==> config.mk <==
export PLATFORM = ihp-sg13g2
export DESIGN_NAME = regincr_credit_collector
export DESIGN_NICKNAME = d
export VERILOG_FILES = /design/src/rtl/regincr_credit_collector_pkg.sv /design/src/rtl/regincr_credit_collector_fifo.sv /design/src/rtl/regincr_credit_collector.sv
export SDC_FILE = /design/constraint.sdc
export NUM_CORES = 1
export LEC_CHECK = 0
export BUFFER_PORTS_ARGS = -buffer_cell sg13g2_buf_2
export CORE_ASPECT_RATIO = 0.5
export CORE_UTILIZATION = 35
export DETAILED_ROUTE_END_ITERATION = 8
export GPL_ROUTABILITY_DRIVEN = 0
export PLACE_DENSITY_LB_ADDON = 0.25
export SKIP_CTS_REPAIR_TIMING = 1
export SYNTH_ARGS = -nofsm -noshare
export SYNTH_HDL_FRONTEND = slang
export SYNTH_HIERARCHICAL = 1
export SYNTH_SLANG_ARGS = --single-unit
==> constraint.sdc <==
create_clock -name clk -period 1.5 [get_ports clk]
set_clock_uncertainty 0.1 [all_clocks]
set_input_delay 0.15 -clock clk [delete_from_list [all_inputs] [get_ports clk]]
set_output_delay 0.15 -clock clk [all_outputs]
set_load 0.01 [all_outputs]
==> src/rtl/regincr_credit_collector_pkg.sv <==
// Shared helpers for the registered-incrementer credit collector.
// Contents:
//   popcount32 - number of set bits in a 32-bit vector. It counts the
//                in-flight pipeline slots when issue credits are computed.
package regincr_credit_collector_pkg;

    function automatic int popcount32(input logic [31:0] v);
        int n;
        n = 0;
        for (int i = 0; i < 32; i++) begin
            if (v[i]) n++;
        end
        return n;
    endfunction

endpackage

==> src/rtl/regincr_credit_collector_fifo.sv <==
// regincr_fifo: circular buffer that holds the captured incrementer results.
// The read and write pointers wrap modulo p_depth. The occupancy count
// ranges from 0 to p_depth.
// Ports:
//   clk, reset        clock, synchronous active-high reset (control state only)
//   enq_en, enq_msg   write enq_msg at the tail this cycle
//   deq_en            pop the head entry this cycle
//   deq_msg           head entry (valid when !empty)
//   count             occupancy
//   full, empty       occupancy flags
module regincr_fifo #(
    parameter int p_nbits = 8,
    parameter int p_depth = 4
) (
    input  logic                         clk,
    input  logic                         reset,
    input  logic                         enq_en,
    input  logic [p_nbits-1:0]           enq_msg,
    input  logic                         deq_en,
    output logic [p_nbits-1:0]           deq_msg,
    output logic [$clog2(p_depth+1)-1:0] count,
    output logic                         full,
    output logic                         empty
);
    localparam int PW = (p_depth > 1) ? $clog2(p_depth) : 1;
    localparam int CW = $clog2(p_depth+1);

    logic [p_nbits-1:0] mem_q [p_depth];
    logic [PW-1:0]      wr_ptr_q, wr_ptr_d;
    logic [PW-1:0]      rd_ptr_q, rd_ptr_d;
    logic [CW-1:0]      count_q, count_d;
    logic               enq_fire, deq_fire;

    // Explicit wrap so that a non-power-of-2 depth still indexes correctly.
    function automatic logic [PW-1:0] ptr_inc(input logic [PW-1:0] p);
        if (p == PW'(p_depth - 1)) return '0;
        return p + PW'(1);
    endfunction

    assign full     = (count_q == CW'(p_depth));
    assign empty    = (count_q == '0);
    assign enq_fire = enq_en && !full;
    assign deq_fire = deq_en && !empty;
    assign deq_msg  = mem_q[rd_ptr_q];
    assign count    = count_q;

    always_comb begin
        wr_ptr_d = wr_ptr_q;
        rd_ptr_d = rd_ptr_q;
        count_d  = count_q;
        if (enq_fire) wr_ptr_d = ptr_inc(wr_ptr_q);
        if (deq_fire) rd_ptr_d = ptr_inc(rd_ptr_q);
        // A simultaneous push and pop leaves the occupancy unchanged.
        case ({enq_fire, deq_fire})
            2'b10:   count_d = count_q + CW'(1);
            2'b01:   count_d = count_q - CW'(1);
            default: count_d = count_q;
        endcase
    end

    always_ff @(posedge clk) begin
        if (reset) begin
            wr_ptr_q <= '0;
            rd_ptr_q <= '0;
            count_q  <= '0;
        end else begin
            wr_ptr_q <= wr_ptr_d;
            rd_ptr_q <= rd_ptr_d;
            count_q  <= count_d;
        end
    end

    // Storage is not reset. Stale entries are unreachable once the pointers clear.
    always_ff @(posedge clk) begin
        if (enq_fire) mem_q[wr_ptr_q] <= enq_msg;
    end

endmodule

==> src/rtl/regincr_credit_collector.sv <==
// regincr_credit_collector: sits downstream of a fixed-latency registered
// incrementer that cannot stall. It tracks which incrementer slots carry
// valid data and captures those results into a FIFO. The FIFO drives a
// val/rdy output stream. Issue credits (in_rdy) count both the buffered
// entries and the in-flight entries, so the FIFO can never overflow.
// Ports:
//   clk, reset   clock, synchronous active-high reset
//   in_val       upstream drives a valid value into the incrementer
//   in_rdy       upstream may issue this cycle
//   pipe_out     incrementer output
//   out_val      out_msg holds a valid result
//   out_rdy      consumer accepts out_msg this cycle
//   out_msg      oldest captured result
//   out_count    FIFO occupancy
module regincr_credit_collector
    import regincr_credit_collector_pkg::*;
#(
    parameter int p_nbits   = 8,
    parameter int p_latency = 2,
    parameter int p_depth   = 4
) (
    input  logic                         clk,
    input  logic                         reset,
    input  logic                         in_val,
    output logic                         in_rdy,
    input  logic [p_nbits-1:0]           pipe_out,
    output logic                         out_val,
    input  logic                         out_rdy,
    output logic [p_nbits-1:0]           out_msg,
    output logic [$clog2(p_depth+1)-1:0] out_count
);
    localparam int CW = $clog2(p_depth+1);

    logic [p_latency-1:0] vld_q, vld_d;
    logic                 issue, enq, deq;
    logic                 fifo_full, fifo_empty;
    logic [CW-1:0]        count;
    int                   credits_used;

    assign issue = in_val & in_rdy;

    // Valid shift register that mirrors the incrementer pipeline.
    always_comb begin
        vld_d    = vld_q;
        vld_d[0] = issue;
        for (int i = 1; i < p_latency; i++) begin
            vld_d[i] = vld_q[i-1];
        end
    end

    always_ff @(posedge clk) begin
        if (reset) vld_q <= '0;
        else       vld_q <= vld_d;
    end

    // Credits are built from registered state only (plus reset). A slot that
    // a dequeue frees therefore shows up as a credit on the following cycle.
    always_comb begin
        credits_used = int'(count) + popcount32(32'(vld_q));
    end

    assign in_rdy = !reset && !fifo_full && (credits_used < p_depth);

    assign enq = vld_q[p_latency-1];
    assign deq = out_val & out_rdy;

    regincr_fifo #(
        .p_nbits (p_nbits),
        .p_depth (p_depth)
    ) u_fifo (
        .clk     (clk),
        .reset   (reset),
        .enq_en  (enq),
        .enq_msg (pipe_out),
        .deq_en  (deq),
        .deq_msg (out_msg),
        .count   (count),
        .full    (fifo_full),
        .empty   (fifo_empty)
    );

    assign out_val   = !fifo_empty;
    assign out_count = count;

endmodule

==> out/results.ini, run 1 <==
[clock_tree]
cts_tree = done
numCtsBuffers = 9
cts.root.buffer_cell = buf_8
clockBufferDepth = 2
cts_sinks = 43
clkSlewWorstSetupHoldPaths_ns = 0.03
htreeDepth = 3
insertion_delay_ns = 0.17

[sta]
drv_fanout = 0
hold_ws_ns = 0.02412
rsz0062_at_grt = no
worst_pin_slew_ns = 0.3305
setup_ws_ns = 0.2381
finalMaxSlewViolations = 0
finalSetupViolations = 0
fin_setup_tns_ns = 0
slew_headroom_pct = 86.82
finalCritPeriodShare_pct = 84.13
period_minus_slack_ns = 1.262
hold_viol = 0
fmax_ghz = 0.7924

[drt]
first_pass_iters = 3
drc = 0
routed_wl_mm = 5.308
ant_nets = 0
vias = 1206
top_layer = Metal4
avgViaCountPerCell = 5.289
drt-metal2-wl_mm = 2.728
dr_wl_metal3_mm = 2.569
wl_per_cell_um = 23.28
wl_metal4_um = 10
drt_iter0_drc = 67

[finish]
multi_input_area_sq_um = 1397
areaGrowthSynthToFinish_pct = 19.52
diodes = 0
finalNetCount = 237
mostFrequentLayoutCells = 43 x dfrbpq_1, 43 x tiehi, 33 x mux2_1
fill_cells = 570
drive_above_1_share_pct = 17.11
ff_latch_area_sq_um = 2107

[global_route]
grt_pass1_wl_mm = 8.625
track_usage_pct = 4.218
grt_pass1_vias = 1384
grt_max_degree = 9
antenna_found_initial = 0
grt-ovfl-total = 0

[job]
drv_cap = 0

[worst_setup_path]
crit_path_start = u_fifo/count[0]$_SDFFE_PP0P_
critical_path_class = reg -> reg
cp.arrival_ns = 1.22
cp_max_fo = 8
cp-start-kind = flip-flop
worstReg2RegStart = u_fifo/count[0]$_SDFFE_PP0P_
required_ns = 1.46
critPathCaptureType = flip-flop

[floorplan]
die-area_sq_um = 19240
die_width_um = 179.5
rows = 18
initial_core_util_pct = 37.28
ios = 25
fp.dieH_um = 107.2
core_sq_um = 9798
nWellTaps = 0

[placement]
portBuffers = 24
dp_slack_ns = 0.2116
hpwlAfterDp_mm = 3.841

[pwr]
power.leakage_uw = 0.3642
vdd_drop_max_mv = 7.912
cellPowerDensity_nw_per_um2 = 621.4

[synthesis]
syn-instance-count = 147
synthesis.area_sq_um = 3652
yosysSeqAreaShare_pct = 57.68
yosysWarnings = 4
ys_types = 29
synth-seq-cells = 43
syn_avg_cell_area_sq_um = 24.85

[min_path]
worstHoldStart = in_val
holdCritPathClass = in -> reg

[run_status]
status = completed

worst max-delay path, stage by stage, from the launching register on:
cell and delay, ns:
dfrbpq_1 0.18, nand2b_1 0.10, o21ai_1 0.25, nand2b_1 0.29, mux2_1 0.22
flip-flops by register name (all words and copies together) (netlist names), named ones only:
signal / cells
u_fifo/wr_ptr_q: 2
u_fifo/count: 3
vld_q: 2
u_fifo/mem_q: 32
u_fifo/rd_ptr_q: 2
where the power goes:
group	switching, uW	internal (uW)
clock	296	450
combinational	75.0	141
sequential	43.5	1710
total	414	2300
worst paths after layout:
path,endpoint,slack [ns],cells after the start
setup / recovery,u_fifo/mem_q[2][5]$_DFFE_PP_,0.24,4
hold / removal,vld_q[0]$_SDFF_PP0_,0.02,2
setup reg to reg,u_fifo/mem_q[2][5]$_DFFE_PP_,0.24,4
hold reg to reg,vld_q[1]$_SDFF_PP0_,0.18,1
synthesized netlist by cell type, drive strengths merged:
master,number,share of area [%]
dfrbpq,43,58
or2,2,0.55
nor2b,9,2.2
buf,7,3.1
nand2b,4,0.99
and2,4,0.99
and3,1,0.35
a221oi,2,0.79
nand3b,1,0.35
nand3,1,0.25
nand2,1,0.20
inv,4,0.60
nor4,1,0.30
nor3,3,0.94
a21oi,3,0.75
tiehi,2,0.40
o21ai,3,0.75
or3,3,1.1
mux2,33,16
mux4,8,8.3
xnor2,2,0.79
xor2,1,0.40
nor2,9,1.8
per-stage QoR:
step | cells | total power (uW) | utilization [%] | cell area [sq um]
3_5_place_dp | 214 | 1984 | 42.11 | 4126
4_1_cts | 228 | 2744 | 44.56 | 4365
6_report | 228 | 2713 | 44.56 | 4365
5_1_grt | 228 | 2824 | 44.56 | 4365
3_3_place_gp | 214 | 1980 | 42.11 | 4126
2_1_floorplan | 188 | 1899 | - | 3950
logic make-up after synthesis:
logic type	synth area share (%)
xor gates and xnor gates	1.192
buffers and inverters	3.676
other	0.3974
DFF	57.68
and+or+nand+nor	10.03
AOI/OAI and AO/OA	2.285
muxes	24.74
area by class of cell:
cell class              count  area share [%]
clock buffers               9           4.863
clock inverters             5          0.6234
inverters                   4          0.4988
multi-input cells          91           32.00
flip-flops and latches     43           48.25
tie cells                  43           7.149
repair buffers             33           6.608
metal layers:
| layer | up-vias | GRT usage [%] |
|---|---|---|
| Metal5 | - | 0 |
| Metal4 | 0 | 0 |
| Metal3 | 2 | 7.121 |
| Metal2 | 524 | 10.12 |
| Metal1 | 680 | - |
Power figures use the tool's default switching activity.
==> run 2: changes to the inputs <==
==> constraint.sdc (replaced) <==
create_clock -name clk -period 1.2 [get_ports clk]
set_clock_uncertainty 0.1 [all_clocks]
set_input_delay 0.12 -clock clk [delete_from_list [all_inputs] [get_ports clk]]
set_output_delay 0.12 -clock clk [all_outputs]
set_load 0.01 [all_outputs]
==> run 2 against run 1 <==
  * Flip-flop and latch count did not move
  * Design area rose by 3.9%
  * Final cell count rose by 5.7%
  * Register-to-register slack got worse by 0.20 ns
  * Critical endpoint is now u_fifo/mem_q[3][4]$_DFFE_PP_
  * Die area did not move
  * Critical path depth rose by 1
  * Routed wire length fell by 0.73%
  * Via count rose by 5.4%
  * Largest power group unchanged
  * Non-clock buffer count rose by 13
  * Global-route usage fell by 0.21 points
  * Total power rose by 25%
==> out/results.ini, run 2 (synthesis gave the netlist of run 1 again) <==
[run_status]
status = completed  ; unchanged

[drt]
drc = 0  ; unchanged
routed_wl_mm = 5.269  ; was 5.308 mm
vias = 1271  ; was 1206
wl_per_cell_um = 21.86  ; was 23.28 um
avgViaCountPerCell = 5.274  ; was 5.289
drt-metal2-wl_mm = 2.620  ; was 2.728 mm
wl_metal4_um = 40  ; was 10 um
first_pass_iters = 4  ; was 3
top_layer = Metal4  ; unchanged
dr_wl_metal3_mm = 2.608  ; was 2.569 mm
ant_nets = 0  ; unchanged
drt_iter0_drc = 48  ; was 67

[sta]
finalMaxSlewViolations = 0  ; unchanged
worst_pin_slew_ns = 0.2814  ; was 0.3305 ns
hold_ws_ns = 0.05155  ; was 0.02412 ns
drv_fanout = 0  ; unchanged
fin_setup_tns_ns = 0  ; unchanged
finalCritPeriodShare_pct = 96.41  ; was 84.13%
fmax_ghz = 0.8644  ; was 0.7924 GHz
finalSetupViolations = 0  ; unchanged
rsz0062_at_grt = yes  ; was no
period_minus_slack_ns = 1.157  ; was 1.262 ns
hold_viol = 0  ; unchanged
slew_headroom_pct = 88.78  ; was 86.82%

[worst_setup_path]
worstReg2RegStart = u_fifo/count[0]$_SDFFE_PP0P_  ; unchanged
cp.arrival_ns = 1.11  ; was 1.22 ns
cp_max_fo = 8  ; unchanged
cp-start-kind = flip-flop  ; unchanged
critical_path_class = reg -> reg  ; unchanged
critPathCaptureType = flip-flop  ; unchanged
r2r_end = u_fifo/mem_q[3][4]$_DFFE_PP_  ; was u_fifo/mem_q[2][5]$_DFFE_PP_
r2r_cells = 5  ; was 4
required_ns = 1.15  ; was 1.46 ns
crit_path_start = u_fifo/count[0]$_SDFFE_PP0P_  ; unchanged
cp-endpoint = u_fifo/mem_q[3][4]$_DFFE_PP_  ; was u_fifo/mem_q[2][5]$_DFFE_PP_
r2r_setup_slack_ns = 0.04  ; was 0.24 ns

[finish]
largest_register = u_fifo/mem_q  ; unchanged
drive_above_1_share_pct = 19.92  ; was 17.11%
finalInstanceArea_sq_um = 4538  ; was 4365 sq um
diodes = 0  ; unchanged
finalNetCount = 250  ; was 237
utilization_pct = 46.31  ; was 44.56%
mostFrequentLayoutCells = 43 x dfrbpq_1, 43 x tiehi, 33 x mux2_1  ; unchanged
largest_reg_flops = 32  ; unchanged
fill_cells = 562  ; was 570
areaGrowthSynthToFinish_pct = 24.24  ; was 19.52%

[clock_tree]
clkSlewWorstSetupHoldPaths_ns = 0.03  ; about the same
cts.root.buffer_cell = buf_8  ; unchanged
clockBufferDepth = 2  ; unchanged
cts_tree = done  ; unchanged
cts_sinks = 43  ; unchanged
numCtsBuffers = 9  ; unchanged
insertion_delay_ns = 0.17  ; about the same
htreeDepth = 3  ; unchanged

[floorplan]
die_width_um = 179.5  ; unchanged
nWellTaps = 0  ; unchanged
ios = 25  ; unchanged
core_sq_um = 9798  ; unchanged
rows = 18  ; unchanged
initial_core_util_pct = 37.28  ; unchanged
die-area_sq_um = 19240  ; unchanged
fp.dieH_um = 107.2  ; unchanged

[pwr]
vdd_drop_max_mv = 4.173  ; was 7.912 mV
power.leakage_uw = 0.3567  ; was 0.3642 uW
cellPowerDensity_nw_per_um2 = 747.3  ; was 621.4 nW/um^2

[placement]
placed_area_sq_um = 4195  ; was 4126 sq um
portBuffers = 24  ; unchanged
hpwlAfterDp_mm = 3.794  ; was 3.841 mm

[global_route]
grt-ovfl-total = 0  ; unchanged
grt_pass1_vias = 1385  ; was 1384
grt_max_degree = 9  ; unchanged
track_usage_pct = 4.013  ; was 4.218%
antenna_found_initial = 0  ; unchanged
grt_pass1_wl_mm = 8.222  ; was 8.625 mm

[min_path]
holdCritPathClass = in -> reg  ; unchanged

[job]
drv_cap = 0  ; unchanged

[run 2: changes by cell type in the layout (fill, tap and decap cells not counted), sizes merged]
cell | previous run | this run
buf | 42 | 54
dlygate4sd3 | 0 | 1
[run 2: worst min-delay path by stage]
stage,from,end,cells past startpoint
after global routing,pipe_out[0],u_fifo/mem_q[2][0]$_DFFE_PP_,2
final,reset,u_fifo/count[1]$_SDFFE_PP0P_,3
after floorplan,reset,u_fifo/count[0]$_SDFFE_PP0P_,1
after global placement,vld_q[0]$_SDFF_PP0_,vld_q[1]$_SDFF_PP0_,1
after detailed placement,vld_q[0]$_SDFF_PP0_,vld_q[1]$_SDFF_PP0_,1
after CTS,in_val,vld_q[0]$_SDFF_PP0_,2
[run 2: routing by layer]
layer,vias to the layer above,track usage [%]
Metal4,0,0
Metal2,557,8.988
Metal3,5,7.249
Metal5,-,0
Metal1,709,-
[run 2: area by class of cell]
class | instances | area, sq um | share of cell area (%)
Sequential cell | 43 | 2107 | 46.42
Multi-Input combinational cell | 91 | 1410 | 31.07
Timing Repair Buffer | 46 | 448.2 | 9.876
Tie cell | 43 | 312.1 | 6.877
Clock buffer | 9 | 212.3 | 4.678
Clock inverter | 5 | 27.22 | 0.5998
Inverter | 4 | 21.77 | 0.4798
[run 2: power breakdown]
group	internal, uW	total [uW]	switching (uW)
Combinational	184	282	97.6
Sequential	2130	2190	53.6
Clock	563	922	359
[run 2: per-stage QoR]
| stage | worst slack [ns] | instances | power [uW] |
|---|---|---|---|
| floorplan | 0.009344 | 188 | 2375 |
| global placement | -0.01998 | 220 | 2477 |
| detailed placement | -0.03526 | 220 | 2481 |
| CTS | -0.04636 | 234 | 3423 |
| global route | -0.04790 | 241 | 3517 |
| finish | 0.04307 | 241 | 3391 |
[run 2: critical path: stages, from the launching register on]
cell and delay, ns:
dfrbpq_1 0.17, nand2b_1 0.09, o21ai_1 0.18, buf_1 0.13, or2_2 0.17, mux2_1 0.19
